$ cat config.mk
export PLATFORM = asap7
export DESIGN_NAME = multicycle_decoder
export DESIGN_NICKNAME = d
export VERILOG_FILES = /design/src/rtl/mcdec_pkg.sv /design/src/rtl/multicycle_decoder_alu_op_decode.sv /design/src/rtl/multicycle_decoder.sv
export SDC_FILE = /design/constraint.sdc
export NUM_CORES = 1
export LEC_CHECK = 0
export ABC_AREA = 1
export BUFFER_PORTS_ARGS = -buffer_cell BUFx2_ASAP7_75t_R
export CAP_MARGIN = 20
export CORE_MARGIN = 1
export CORE_UTILIZATION = 60
export CORNER = WC
export CTS_CLUSTER_SIZE = 12
export DETAILED_ROUTE_END_ITERATION = 10
export PLACE_DENSITY = 0.87
export RECOVER_POWER = 100
export SYNTH_ARGS = -nofsm -noshare
export SYNTH_HDL_FRONTEND = slang
export SYNTH_HIERARCHICAL = 1
export SYNTH_MINIMUM_KEEP_SIZE = 0
export SYNTH_SLANG_ARGS = --single-unit
$ cat constraint.sdc
# times in ps, capacitances in fF
create_clock -name clk -period 920 [get_ports clk]
set_input_delay 92 -clock clk [delete_from_list [all_inputs] [get_ports clk]]
set_output_delay 92 -clock clk [all_outputs]
set_load 0.5 [all_outputs]
$ cat src/rtl/mcdec_pkg.sv
// Shared constants and types for the multi-cycle MIPS control decoder.
package mcdec_pkg;

  localparam int unsigned OP_W    = 6;
  localparam int unsigned FUNCT_W = 6;
  localparam int unsigned REG_W   = 5;
  localparam int unsigned ALU_W   = 3;

  // Primary opcodes (instr[31:26])
  localparam logic [OP_W-1:0] OP_RTYPE = 6'b000000;
  localparam logic [OP_W-1:0] OP_BLTZ  = 6'b000001;
  localparam logic [OP_W-1:0] OP_J     = 6'b000010;
  localparam logic [OP_W-1:0] OP_JAL   = 6'b000011;
  localparam logic [OP_W-1:0] OP_BEQ   = 6'b000100;
  localparam logic [OP_W-1:0] OP_ADDIU = 6'b001001;
  localparam logic [OP_W-1:0] OP_ORI   = 6'b001101;
  localparam logic [OP_W-1:0] OP_LUI   = 6'b001111;
  localparam logic [OP_W-1:0] OP_LW    = 6'b100011;
  localparam logic [OP_W-1:0] OP_SW    = 6'b101011;

  // R-type function codes (instr[5:0])
  localparam logic [FUNCT_W-1:0] FN_MFHI  = 6'b010000;
  localparam logic [FUNCT_W-1:0] FN_MFLO  = 6'b010010;
  localparam logic [FUNCT_W-1:0] FN_MULTU = 6'b011001;
  localparam logic [FUNCT_W-1:0] FN_ADDU  = 6'b100001;
  localparam logic [FUNCT_W-1:0] FN_SUBU  = 6'b100011;
  localparam logic [FUNCT_W-1:0] FN_AND   = 6'b100100;
  localparam logic [FUNCT_W-1:0] FN_OR    = 6'b100101;
  localparam logic [FUNCT_W-1:0] FN_SLTU  = 6'b101011;

  // ALU operation codes
  localparam logic [ALU_W-1:0] ALU_SLTU  = 3'b000;
  localparam logic [ALU_W-1:0] ALU_SUBU  = 3'b001;
  localparam logic [ALU_W-1:0] ALU_BLTZ  = 3'b010;
  localparam logic [ALU_W-1:0] ALU_LUI   = 3'b011;
  localparam logic [ALU_W-1:0] ALU_MULTU = 3'b100;
  localparam logic [ALU_W-1:0] ALU_ADDU  = 3'b101;
  localparam logic [ALU_W-1:0] ALU_OR    = 3'b110;
  localparam logic [ALU_W-1:0] ALU_AND   = 3'b111;

  localparam logic [REG_W-1:0] REG_RA = 5'd31;

  typedef enum logic [2:0] {
    S_FETCH  = 3'd0,
    S_DECODE = 3'd1,
    S_EXEC   = 3'd2,
    S_MUL    = 3'd3,
    S_MEM    = 3'd4,
    S_WB     = 3'd5,
    S_TRAP   = 3'd6
  } state_t;

  typedef enum logic [3:0] {
    CLS_NONE   = 4'd0,
    CLS_ALU    = 4'd1,
    CLS_MUL    = 4'd2,
    CLS_IMM    = 4'd3,
    CLS_LOAD   = 4'd4,
    CLS_STORE  = 4'd5,
    CLS_BRANCH = 4'd6,
    CLS_JUMP   = 4'd7,
    CLS_JAL    = 4'd8
  } op_class_t;

  // Destination register: rd for R-type, $ra for JAL, rt otherwise.
  function automatic logic [REG_W-1:0] dest_sel(input logic [OP_W-1:0]  op,
                                                input logic [REG_W-1:0] rt,
                                                input logic [REG_W-1:0] rd);
    if (op == OP_RTYPE)    return rd;
    else if (op == OP_JAL) return REG_RA;
    else                   return rt;
  endfunction

endpackage

$ cat src/rtl/multicycle_decoder_alu_op_decode.sv
// Combinational {op, funct} -> {alucontrol, instruction class, legal}.
module alu_op_decode
  import mcdec_pkg::*;
#(
  parameter int unsigned ALUCTRL_W = 3
) (
  input  logic [OP_W-1:0]      op,
  input  logic [FUNCT_W-1:0]   funct,
  output logic [ALUCTRL_W-1:0] alucontrol,
  output op_class_t            cls,
  output logic                 legal
);

  logic [ALU_W-1:0] code;

  // Classify the instruction and pick its ALU operation.
  always_comb begin
    code  = '0;
    cls   = CLS_NONE;
    legal = 1'b1;
    case (op)
      OP_RTYPE: begin
        cls = CLS_ALU;
        case (funct)
          FN_ADDU:  code = ALU_ADDU;
          FN_SUBU:  code = ALU_SUBU;
          FN_AND:   code = ALU_AND;
          FN_OR:    code = ALU_OR;
          FN_SLTU:  code = ALU_SLTU;
          FN_MFHI:  code = ALU_ADDU;
          FN_MFLO:  code = ALU_ADDU;
          FN_MULTU: begin
            code = ALU_MULTU;
            cls  = CLS_MUL;
          end
          default: begin
            cls   = CLS_NONE;
            legal = 1'b0;
          end
        endcase
      end
      OP_ADDIU: begin code = ALU_ADDU; cls = CLS_IMM;    end
      OP_LUI:   begin code = ALU_LUI;  cls = CLS_IMM;    end
      OP_ORI:   begin code = ALU_OR;   cls = CLS_IMM;    end
      OP_LW:    begin code = ALU_ADDU; cls = CLS_LOAD;   end
      OP_SW:    begin code = ALU_ADDU; cls = CLS_STORE;  end
      OP_BEQ:   begin code = ALU_SUBU; cls = CLS_BRANCH; end
      OP_BLTZ:  begin code = ALU_BLTZ; cls = CLS_BRANCH; end
      OP_J:     begin                  cls = CLS_JUMP;   end
      OP_JAL:   begin code = ALU_ADDU; cls = CLS_JAL;    end
      default:  legal = 1'b0;
    endcase
  end

  assign alucontrol = ALUCTRL_W'(code);

endmodule

$ cat src/rtl/multicycle_decoder.sv
// Multi-cycle MIPS control sequencer: fetch / decode / execute / memory / writeback.
// Optional build macro MCDEC_TRAP_EN adds the 'illegal' output and a sticky trap state.
module multicycle_decoder
  import mcdec_pkg::*;
#(
  parameter int unsigned MUL_CYCLES = 4,
  parameter int unsigned ALUCTRL_W  = 3
) (
  input  logic                 clk,
  input  logic                 reset,
  input  logic [31:0]          instr,
  input  logic                 zero,
  input  logic                 mem_ready,
  output logic                 irwrite,
  output logic                 pcwrite,
  output logic                 memread,
  output logic                 memwrite,
  output logic                 memtoreg,
  output logic                 alusrcbimm,
  output logic [ALUCTRL_W-1:0] alucontrol,
  output logic                 dobranch,
  output logic                 dojump,
  output logic                 regwrite,
  output logic [4:0]           destreg,
  output logic                 hilowrite,
  output logic                 busy
`ifdef MCDEC_TRAP_EN
  ,
  output logic                 illegal
`endif
);

  localparam int unsigned CNT_W = (MUL_CYCLES > 1) ? $clog2(MUL_CYCLES) : 1;

  state_t               state, state_nxt;
  logic [OP_W-1:0]      op_q;
  logic [FUNCT_W-1:0]   funct_q;
  logic [REG_W-1:0]     dest_q;
  logic [CNT_W-1:0]     mul_cnt;
  logic                 mul_load;

  logic [ALUCTRL_W-1:0] dec_alu;
  op_class_t            dec_cls;
  logic                 dec_legal;

  // rs and shamt fields are not needed for control generation.
  logic unused_instr_bits;
  assign unused_instr_bits = ^{instr[25:21], instr[10:6]};

  alu_op_decode #(
    .ALUCTRL_W (ALUCTRL_W)
  ) u_alu_op_decode (
    .op         (op_q),
    .funct      (funct_q),
    .alucontrol (dec_alu),
    .cls        (dec_cls),
    .legal      (dec_legal)
  );

  // State register.
  always_ff @(posedge clk) begin
    if (reset) state <= S_FETCH;
    else       state <= state_nxt;
  end

  // Capture opcode, funct and destination once the IR holds the new word.
  always_ff @(posedge clk) begin
    if (reset) begin
      op_q    <= '0;
      funct_q <= '0;
      dest_q  <= '0;
    end else if (state == S_DECODE) begin
      op_q    <= instr[31:26];
      funct_q <= instr[5:0];
      dest_q  <= dest_sel(instr[31:26], instr[20:16], instr[15:11]);
    end
  end

  // MULTU occupancy counter: loaded on entry to S_MUL, counts down to 0.
  always_ff @(posedge clk) begin
    if (reset) begin
      mul_cnt <= '0;
    end else if (mul_load) begin
      mul_cnt <= CNT_W'(MUL_CYCLES - 1);
    end else if (state == S_MUL && mul_cnt != '0) begin
      mul_cnt <= mul_cnt - CNT_W'(1);
    end
  end

  // Next-state and control outputs; everything is forced low while reset is high.
  always_comb begin
    state_nxt  = state;
    mul_load   = 1'b0;
    irwrite    = 1'b0;
    pcwrite    = 1'b0;
    memread    = 1'b0;
    memwrite   = 1'b0;
    memtoreg   = 1'b0;
    alusrcbimm = 1'b0;
    alucontrol = '0;
    dobranch   = 1'b0;
    dojump     = 1'b0;
    regwrite   = 1'b0;
    destreg    = '0;
    hilowrite  = 1'b0;
    busy       = 1'b0;
`ifdef MCDEC_TRAP_EN
    illegal    = 1'b0;
`endif
    if (!reset) begin
      busy = (state != S_FETCH);
      case (state)
        S_FETCH: begin
          memread = 1'b1;
          if (mem_ready) begin
            irwrite   = 1'b1;
            pcwrite   = 1'b1;
            state_nxt = S_DECODE;
          end
        end

        S_DECODE: state_nxt = S_EXEC;

        S_EXEC: begin
          if (!dec_legal) begin
`ifdef MCDEC_TRAP_EN
            state_nxt = S_TRAP;
`else
            state_nxt = S_FETCH;
`endif
          end else begin
            case (dec_cls)
              CLS_ALU: begin
                alucontrol = dec_alu;
                state_nxt  = S_WB;
              end
              CLS_MUL: begin
                alucontrol = dec_alu;
                mul_load   = 1'b1;
                state_nxt  = S_MUL;
              end
              CLS_IMM: begin
                alucontrol = dec_alu;
                alusrcbimm = 1'b1;
                state_nxt  = S_WB;
              end
              CLS_LOAD, CLS_STORE: begin
                alucontrol = dec_alu;
                alusrcbimm = 1'b1;
                state_nxt  = S_MEM;
              end
              CLS_BRANCH: begin
                alucontrol = dec_alu;
                dobranch   = zero;
                state_nxt  = S_FETCH;
              end
              CLS_JUMP: begin
                dojump    = 1'b1;
                state_nxt = S_FETCH;
              end
              CLS_JAL: begin
                alucontrol = dec_alu;
                dojump     = 1'b1;
                regwrite   = 1'b1;
                destreg    = REG_RA;
                state_nxt  = S_FETCH;
              end
              default: state_nxt = S_FETCH;
            endcase
          end
        end

        S_MUL: begin
          alucontrol = dec_alu;
          if (mul_cnt == '0) begin
            hilowrite = 1'b1;
            state_nxt = S_FETCH;
          end
        end

        S_MEM: begin
          alucontrol = dec_alu;
          alusrcbimm = 1'b1;
          if (dec_cls == CLS_LOAD) memread  = 1'b1;
          else                     memwrite = 1'b1;
          if (mem_ready) begin
            state_nxt = (dec_cls == CLS_LOAD) ? S_WB : S_FETCH;
          end
        end

        S_WB: begin
          regwrite  = 1'b1;
          destreg   = dest_q;
          memtoreg  = (dec_cls == CLS_LOAD);
          state_nxt = S_FETCH;
        end

`ifdef MCDEC_TRAP_EN
        S_TRAP: begin
          illegal   = 1'b1;
          state_nxt = S_TRAP;
        end
`endif

        default: state_nxt = S_FETCH;
      endcase
    end
  end

endmodule

# ---- Word-level counts from Yosys, hierarchy flattened
# Cells that the tools add are included.
dict set report word_totals {
  regBits 22
  inputBits 36
  output_inout_bits 19
  elab_cells 122
}
dict set report classes {
  n_addsub 1
  eq_ne 34
  mux 60
  reduce_logical 22
}
# cell n
set ops {}
lappend ops {{$eq A6 B6 Y1 const B} 7}
lappend ops {{$mux W1} 33}
lappend ops {{$pmux W3 S5} 2}
lappend ops {{$pmux W4 S7} 1}
lappend ops {{$mux W5} 5}
lappend ops {{$mux W3} 8}
lappend ops {{$eq A6 B2 Y1 const B} 3}
lappend ops {{$eq A6 B4 Y1 const B} 3}
lappend ops {{$eq A6 B5 Y1 const B} 3}
lappend ops {{$pmux W3 S6} 1}
lappend ops {{$eq A4 B3 Y1 const B} 4}
lappend ops {{$reduce_or A7 Y1} 2}
lappend ops {{$logic_not A6 Y1} 2}
lappend ops {{$pmux W5 S2} 1}
lappend ops {{$reduce_or A2 Y1} 5}
lappend ops {{$pmux W3 S3} 1}
lappend ops {{$reduce_or A3 Y1} 3}
lappend ops {{$reduce_or A9 Y1} 1}
lappend ops {{$eq A4 B2 Y1 const B} 2}
lappend ops {{$pmux W1 S2} 4}
lappend ops {{$reduce_or A8 Y1} 1}
lappend ops {{$eq A3 B2 Y1 const B} 2}
lappend ops {{$eq A3 B3 Y1 const B} 2}
lappend ops {{$eq A6 B1 Y1 const B} 1}
lappend ops {{other kinds (17)} 20}

# ---- Longest topological paths before layout
# Gate-level depths: netlist (run 1).
dict set report depth {
  word_depth 10
  depth_mapped 15
  depth_no_buf 15
}

# ---- Modules after synthesis
# Netlist (run 1), hierarchy kept.
# module n_inst cells_each area_per_inst_um2 seq_area_each_um2
set modules_own_cells {}
lappend modules_own_cells {multicycle_decoder 1 202 23.066 6.415}
lappend modules_own_cells {alu_op_decode 1 102 10.104 0.000}

# ---- Worst setup path before layout (run 1)
# OpenSTA, ideal clock, no wires.
dict set report synth_path {
  path_type {register to output}
  startpoint {register op_q[5]}
  endpoint {output destreg[0]}
  arrival_time_ps 506.0
  setup_slack_ps 322.0
  path_stages_with_launch 13
  path_cell_list {DFFHQNx1 INVx1 NOR2x2 AND3x1 BUFx6f INVx5 NOR2x2 OR3x2 NOR2x1 NAND2x1 OR3x1 BUFx6f AOI21x1}
}
dict set report synth_via {
  elab_chain_cells 8
  word_cells_on_any_way 20
  classes_between {eq/ne (10); mux (6); reduce/logical (4)}
}
# item line
set synth_rtl {}
lappend synth_rtl {{start, declared} multicycle_decoder.sv:36} ;# logic [OP_W-1:0] op_q;
lappend synth_rtl {{start signal, assigned} multicycle_decoder.sv:73} ;# op_q <= instr[31:26];
lappend synth_rtl {{$eq A6 B4 Y1 (tied with other cells)} multicycle_decoder_alu_op_decode.sv:21} ;# case (op)
lappend synth_rtl {{$reduce_or A3 Y1 (no source line) / $reduce_or A2 Y1 (equally long branches)} --}
lappend synth_rtl {{$pmux W4 S7 (*)} multicycle_decoder_alu_op_decode.sv:21}
lappend synth_rtl {{net dec_cls[1]} multicycle_decoder.sv:43} ;# op_class_t dec_cls;
lappend synth_rtl {{$eq A4 B4 Y1 (*)} multicycle_decoder.sv:132} ;# case (dec_cls)
lappend synth_rtl {{$mux W5 (*)} multicycle_decoder.sv:132}
lappend synth_rtl {{$mux W5 (*)} multicycle_decoder.sv:125} ;# if (!dec_legal) begin
lappend synth_rtl {{$pmux W5 S2 (*)} multicycle_decoder.sv:112} ;# case (state)
lappend synth_rtl {{$mux W5 (*)} multicycle_decoder.sv:110} ;# if (!reset) begin
lappend synth_rtl {{end, declared} multicycle_decoder.sv:24} ;# output logic [4:0] destreg,
# The timed path passes the listed nets; every way through them passes the cells marked *.

# ---- Worst setup path after layout (run 1)
dict set report layout_path {
  startpoint {register op_q[5]}
  endpoint {output destreg[3]}
}
# Same word-level chain as after synthesis.

==> results of run 1 <==
## sequential cells by signal, summed over array words and instances, names as in the netlist
name	flops
funct_q	6
op_q	6
dest_q	5
state	3
mul_cnt	2
## worst max-delay path, cell delays in order, from the launching register on
cell      delay [ps]
DFFHQNx1          84
INVx1             32
NOR2x1            71
AND3x1           108
INVx5             23
NOR2x1            32
OR3x2             46
NOR2x1            34
NAND2x1           68
OR3x1             74
AOI21x1           25
BUFx2             36
## placed cells by master (no fill, tap or decap), drive strengths merged
master / instances
OA21: 26
NOR3: 8
OR2: 3
AO21: 9
INV: 60
OR4: 1
OR3: 4
DFFHQN: 22
AND3: 12
OAI21: 19
NAND2: 36
NOR2: 40
NAND3: 14
OAI22: 1
AOI21: 28
AND2: 9
BUF: 48
## routing by layer
layer  GRT usage, %  vias to the layer above
M1                -                     1034
M2             16.1                     1203
M3             16.0                       94
M4             1.90                       21
M5             2.27                        0
M6                0                        0
M7                0                        -
## layout make-up
class / instances / area [um^2]
Tap cell: 54 / 1.57
Sequential cell: 22 / 6.42
Inverter: 60 / 2.73
Fill cell: 324 / 17.4
Multi-Input combinational cell: 210 / 22.3
Timing Repair Buffer: 44 / 3.21
Clock buffer: 4 / 0.335
## logic make-up (layout without fill, tap and decap cells)
family,after synthesis,after routing,share of synthesized area (%)
AOI/OAI and AO/OA,83,83,27.3
and+or+nand+nor,127,127,40.4
DFF,22,22,19.3
buffers and inverters,72,108,12.9
## where the power goes
group / switching [mW] / internal, mW
Combinational: 0.0340 / 0.0204
Sequential: 0.00210 / 0.0284
Clock: 0.00654 / 0.00417
Total: 0.0426 / 0.0530
## final timing paths
path | from | endpoint | slack [ps] | cells after the start
min reg2reg | op_q[0] | op_q[0] | 77 | 1
min | instr[1] | funct_q[1] | 48 | 2
max reg2reg | op_q[5] | state[0] | 323 | 14
max | op_q[5] | destreg[3] | 119 | 11
## stage by stage
step / setup slack [ps] / total power [mW] / instance area, um^2 / cells / util (%)
floorplan: 322 / 0.0847 / 33.2 / 304 / -
global placement: 231 / 0.0863 / 36.5 / 390 / 67.6
detailed placement: 227 / 0.0872 / 36.5 / 390 / 67.6
CTS: 138 / 0.0973 / 36.8 / 394 / 68.2
global route: 89.8 / 0.0998 / 36.6 / 394 / 67.8
finish: 119 / 0.0961 / 36.6 / 394 / 67.8
==> key figures, run 1 <==
Setup path
  • Startpoint Class: register
  • Crit path DAT: 709 ps
  • Worst Path Required: 828 ps
  • CP Class: register to output pin
  • CP Capture Type: output pin
  • Worst-path maximum fanout: 9

Synthesis
  • Mapped Nets: 340
  • Synthesized area: 33.2 um^2
  • Syn_area_per_cell: 0.109 um^2
  • Main synth FF type: DFFHQNx1
  • Fraction of registers with async set or reset after synthesis: 0%
  • Syn Inst Count: 304
  • Register area share after synthesis: 19.3%
  • Yosys Warn Count: 33
  • Synth unique cells: 29
  • Count leader, synth: INVx1
  • Largest area contributor in the netlist: DFFHQNx1
  • #FFs+latches synth: 22
  • Area contributors post-synth: DFFHQNx1 19%, AOI21x1 9.8%, NOR2x1 9.2%, NAND2x1 8.4%, OA21x2 8.0%
  • Top-area cell type share of the netlist area: 19.3%
  • Most instantiated cells after synthesis: 54 x INVx1, 35 x NOR2x1, 32 x NAND2x1, 28 x AOI21x1, 26 x OA21x2

Route
  • DRC violations left: 0
  • Via count: 2352
  • Final WL: 514 um
  • Via density: 5.97
  • M4 routed WL: 38 um
  • First-pass detailed-route iteration total: 2
  • Iter 0 DRT Violations: 57
  • M3 wire len: 256 um
  • DR top layer: M5
  • Remaining antenna violation count: 0
  • M2 Routed Length: 200 um
  • Wirelength per Cell: 1.30 um

Timing
  • Total negative slack: 0 ps
  • Worst-Margin Slew: 223 ps
  • Tcrit/Tclk final: 87.0%
  • FMAX: 1250 MHz
  • Clock Skews: 7.03 ps
  • Hold Fails Final Rpt: 0
  • Unrepaired setup endpoints after global routing: no
  • Worst hold slack: 47.8 ps
  • Final min period: 801 ps
  • Final Max Slew Viols: 0
  • Slew headroom: 30.5%
  • # setup viols final: 0

Global routing
  • Vias in the first global route: 2292
  • Total Routing Usage GR: 7.55%
  • Largest net degree at the start of global routing: 19
  • First-pass GRT wire length: 910 um
  • Congestion Overflow GR: 0

Pwr
  • Pwr Density: 2630 nW/um^2
  • Peak VDD IR: 961 uV
  • LEAKAGE: 432 nW

Clock tree
  • CTS tree: done
  • Clock tree sinks: 22
  • Clock slew at reported path FFs: 58 ps
  • CTS Root Cell: BUFx2
  • Htree depth: 1
  • Total CTS buffers: 3
  • Max clock buf depth: 2
  • Post-CTS Hold Buffers: 0
  • Post-CTS Setup Bufs: 0
  • Insertion delay to the later sink of the worst-skew pair: 70 ps
  • Post-CTS Resized: 0

Layout
  • P&R area growth vs syn: 10.2%
  • Layout cell share with drive strength beyond 1: 28.5%
  • Layout Nets: 377
  • Number of diodes: 0

Floorplanning
  • Initial Util: 61.5%
  • Rows: 27
  • IO Count: 55
  • Die height: 9.44 um
  • Die ar.: 89.0 um^2
  • Die W: 9.44 um
  • Core area: 53.9 um^2

Placed design
  • DP Wirelength: 444 um
  • Routability Congestion: 0.551
  • Port-buffer cells: 44

Hold path
  • Hold Path Class: primary input to register

Job
  • MaxCap Viol Count: 0

Status
  • Outcome: finished, final reports clean
Power figures use the tool's default switching activity.
==> run 2: changes to the inputs <==
- CORE_UTILIZATION: 60 -> 56
- PLACE_DENSITY: 0.87 -> 0.82
- clock period: 920 -> 810 ps (I/O delays scaled with it)
==> key figures, run 2 (synthesis gave the netlist of run 1 again) <==
Timing
  • Slew headroom: 31.0%
  • # setup viols final: 0
  • Total negative slack: 0 ps
  • Clock Skews: 7.71 ps
  • Final min period: 773 ps
  • Unrepaired setup endpoints after global routing: no
  • Worst hold slack: 38.9 ps
  • Final Max Slew Viols: 0
  • Worst-Margin Slew: 221 ps
  • FMAX: 1290 MHz
  • Hold Fails Final Rpt: 0
  • Tcrit/Tclk final: 95.5%
  • Setup ws final: 36.5 ps

Clock tree
  • Post-CTS Setup Bufs: 0
  • Max clock buf depth: 2
  • Total CTS buffers: 3
  • CTS Root Cell: BUFx2
  • Post-CTS Resized: 0
  • Insertion delay to the later sink of the worst-skew pair: 69 ps
  • Clock tree sinks: 22
  • CTS tree: done
  • Htree depth: 1
  • Post-CTS Hold Buffers: 0
  • Clock slew at reported path FFs: 55 ps

Route
  • DRC violations left: 0
  • Wirelength per Cell: 1.29 um
  • Via count: 2343
  • Final WL: 510 um
  • First-pass detailed-route iteration total: 2
  • Via density: 5.93
  • Iter 0 DRT Violations: 31
  • Remaining antenna violation count: 0

Pwr
  • Peak VDD IR: 769 uV
  • Pwr Total: 107 uW
  • LEAKAGE: 432 nW
  • Pwr Density: 2920 nW/um^2

Layout
  • Biggest regs: funct_q x6, op_q x6, dest_q x5
  • Commonest non-fill, non-tap cell in the layout: INVx1
  • Fin util: 63.2%
  • Number of diodes: 0
  • P&R area growth vs syn: 10.4%
  • Filler cell count in the final layout: 339
  • Layout Nets: 377
  • Most frequent cells in the layout: 57 x INVx1, 47 x BUFx2, 35 x NOR2x1, 33 x NAND2x1, 28 x AOI21x1
  • Layout cell share with drive strength beyond 1: 28.9%

Global routing
  • Vias in the first global route: 2223
  • Largest net degree at the start of global routing: 19
  • Total Routing Usage GR: 6.94%
  • Congestion Overflow GR: 0
  • First-pass GRT wire length: 901 um

Setup path
  • CP Capture Type: output pin
  • CP Class: register to output pin
  • Flop2flop setup slack: 222 ps
  • Worst-path maximum fanout: 8
  • Startpoint Class: register
  • Crit path DAT: 692 ps
  • Worst Path Required: 729 ps

Status
  • Outcome: finished, final reports clean

Floorplanning
  • IO Count: 55
  • Die height: 9.70 um
  • Die W: 9.70 um
  • Rows: 28
  • Die ar.: 94.0 um^2
  • Initial Util: 57.2%
  • Core area: 58.0 um^2

Job
  • MaxCap Viol Count: 0

Hold path
  • Hold Path Class: primary input to register

Placed design
  • Post-place setup slack: 126 ps
  • Port-buffer cells: 44
  • Routability Congestion: 0.566
  • DP Wirelength: 447 um
[run 2: worst paths after layout]
check / from / endpoint / cells past startpoint
max reg2reg: op_q[0] / state[0] / 13
max: op_q[0] / regwrite / 11
min reg2reg: op_q[0] / op_q[0] / 1
min: instr[4] / funct_q[4] / 2
[run 2: worst max-delay path, stage by stage, from the launching register on]
cell and delay, ps:
DFFHQNx1 96, INVx1 66, NOR2x1 38, AND3x1 69, INVx5 24, NOR2x2 24, OR3x2 68, NOR2x1 38
NAND2x1 50, OR3x1 87, NAND2x1 27, BUFx2 33
[run 2: layout make-up]
cell class / count / area (um^2) / area share [%]
Multi-Input combinational cell: 210 / 22.4 / 61.2
Sequential cell: 22 / 6.42 / 17.5
Timing Repair Buffer: 44 / 3.21 / 8.76
Inverter: 60 / 2.73 / 7.45
Tap cell: 56 / 1.63 / 4.46
Clock buffer: 3 / 0.219 / 0.597
[run 2: routing by layer]
metal  wire [um]  global-route usage, %  up-vias
M1             -                      -     1033
M2           200                   15.5     1206
M3           261                   14.4       81
M4            35                   1.77       23
M5            12                   1.89        0
M6             0                      0        0
M7             0                      0        -
[run 2: power by group]
group          total (mW)  internal (mW)  switching (mW)
clock             0.00984        0.00301         0.00683
sequential         0.0346         0.0323         0.00233
combinational      0.0626         0.0233          0.0389
total               0.107         0.0586          0.0480
[run 2: stage by stage]
step | cells | instance area (um^2)
floorplan | 304 | 33.2
global placement | 392 | 36.5
detailed placement | 392 | 36.5
CTS | 395 | 36.7
global route | 395 | 36.6
finish | 395 | 36.6
==> run 3: changes to the inputs <==
- CELL_PAD_IN_SITES_DETAIL_PLACEMENT: unset -> 1
- CELL_PAD_IN_SITES_GLOBAL_PLACEMENT: unset -> 2
- CORE_UTILIZATION: 56 -> 34
==> key figures, run 3 (synthesis gave the netlist of run 1 again) <==
Timing
  • Final min period: 776 ps
  • Final Max Slew Viols: 0
  • Total negative slack: 0 ps
  • Tcrit/Tclk final: 95.8%
  • FMAX: 1290 MHz
  • # setup viols final: 0
  • Slew headroom: 28.5%
  • Clock Skews: 8.97 ps
  • Hold Fails Final Rpt: 0
  • Unrepaired setup endpoints after global routing: no
  • Worst-Margin Slew: 229 ps

Setup path
  • Startpoint Class: register
  • CP Capture Type: output pin
  • Worst Path Required: 729 ps
  • Crit path DAT: 695 ps
  • Worst-path maximum fanout: 8
  • CP Class: register to output pin

Pwr
  • Peak VDD IR: 704 uV
  • Sequential Power Share: 31.9%
  • Clock power share: 10.4%
  • Pwr Density: 2930 nW/um^2
  • Switching Share: 45.5%
  • LEAKAGE: 435 nW
  • Cell-internal power: 59.1 uW
  • NetSw: 49.6 uW
  • Logic gate share of total power: 57.7%

Global routing
  • First-pass GRT wire length: 1050 um
  • Vias in the first global route: 2471
  • Total Routing Usage GR: 5.65%
  • Congestion Overflow GR: 0
  • Largest net degree at the start of global routing: 19

Clock tree
  • Post-CTS Resized: 0
  • Total CTS buffers: 3
  • Post-CTS Hold Buffers: 0
  • CTS Root Cell: BUFx2
  • Htree depth: 1
  • Max clock buf depth: 2
  • Clock slew at reported path FFs: 64 ps
  • CTS tree: done
  • Insertion delay to the later sink of the worst-skew pair: 73 ps
  • Clock tree sinks: 22
  • Post-CTS Setup Bufs: 0

Layout
  • P&R area growth vs syn: 12.1%
  • Most frequent cells in the layout: 54 x INVx1, 47 x BUFx2, 35 x NOR2x1, 33 x NAND2x1, 28 x AOI21x1
  • Number of diodes: 0
  • Commonest non-fill, non-tap cell in the layout: INVx1
  • Layout Nets: 377
  • Layout cell share with drive strength beyond 1: 30.0%
  • Biggest regs: funct_q x6, op_q x6, dest_q x5
  • Fin util: 38.9%

Route
  • M4 routed WL: 38 um
  • Final WL: 620 um
  • Via density: 5.74
  • First-pass detailed-route iteration total: 2
  • DR top layer: M5
  • Wirelength per Cell: 1.50 um
  • DRC violations left: 0
  • Via count: 2364
  • Iter 0 DRT Violations: 9
  • M2 Routed Length: 262 um
  • M3 wire len: 296 um
  • Remaining antenna violation count: 0

Placed design
  • Routability Congestion: 0.521
  • DP Wirelength: 532 um
  • Port-buffer cells: 44

Floorplanning
  • IO Count: 55
  • Core area: 95.5 um^2
  • Die ar.: 141 um^2
  • Rows: 36
  • Initial Util: 34.7%
  • Die height: 11.9 um
  • Die W: 11.9 um

Status
  • Outcome: finished, final reports clean

Hold path
  • Hold Path Class: primary input to register

Job
  • MaxCap Viol Count: 0
-- run 3: changes by cell type in the layout (fill, tap and decap cells not counted) --
cell	change
INVx1	-3
INVx2	+3
INVx3	+1
-- run 3: cell type report --
| type | instances | area, um^2 |
|---|---|---|
| Fill cell | 666 | 58.3 |
| Tap cell | 72 | 2.10 |
| Sequential cell | 22 | 6.42 |
| Timing Repair Buffer | 44 | 3.21 |
| Inverter | 60 | 2.77 |
| Clock buffer | 3 | 0.219 |
| Clock inverter | 1 | 0.0729 |
| Multi-Input combinational cell | 210 | 22.4 |
-- run 3: per-stage QoR --
| stage | hold WS [ps] | instances | area (um^2) | total power [mW] | worst slack [ps] |
|---|---|---|---|---|---|
| 6_report | 34.6 | 412 | 37.2 | 0.109 | 34.1 |
| 5_1_grt | 30.1 | 412 | 37.2 | 0.115 | 0.383 |
| 4_1_cts | 31.1 | 412 | 37.3 | 0.111 | 18.6 |
| 3_5_place_dp | 78.5 | 408 | 37.0 | 0.0999 | 117 |
| 3_3_place_gp | 77.9 | 408 | 37.0 | 0.0992 | 121 |
| 2_1_floorplan | 75.6 | 304 | 33.2 | 0.0961 | 223 |
-- run 3: power by group through the flow --
stage / clock network, mW / logic, mW / registers (mW)
global route: 0.0123 / 0.0671 / 0.0351
CTS: 0.0119 / 0.0641 / 0.0348
floorplan: 0 / 0.0605 / 0.0356
global placement: 0 / 0.0634 / 0.0358
detailed placement: 0 / 0.0640 / 0.0359
finish: 0.0114 / 0.0629 / 0.0348
-- run 3: critical path, cell delays in order (launching register included) --
cell      delay (ps)
DFFHQNx1          84
INVx1             62
NOR2x2            47
AND3x1            70
INVx5             24
NOR2x2            24
OR3x2             68
NOR2x1            37
NAND2x1           51
OR3x1             88
AOI21x1           31
BUFx2             34
-- run 3: routing by layer --
layer  GRT usage [%]  vias to the layer above
M2              12.2                     1236
M6                 0                        0
M1                 -                     1034
M5              1.60                        0
M7                 0                        -
M4              1.57                       24
M3              12.0                       70
-- run 3: final timing paths --
path | slack (ps) | cells after the start | endpoint | from
max | 34 | 11 | destreg[3] | op_q[3]
min | 35 | 2 | funct_q[2] | instr[2]
max reg2reg | 239 | 13 | mul_cnt[0] | op_q[5]
min reg2reg | 81 | 1 | op_q[0] | op_q[0]
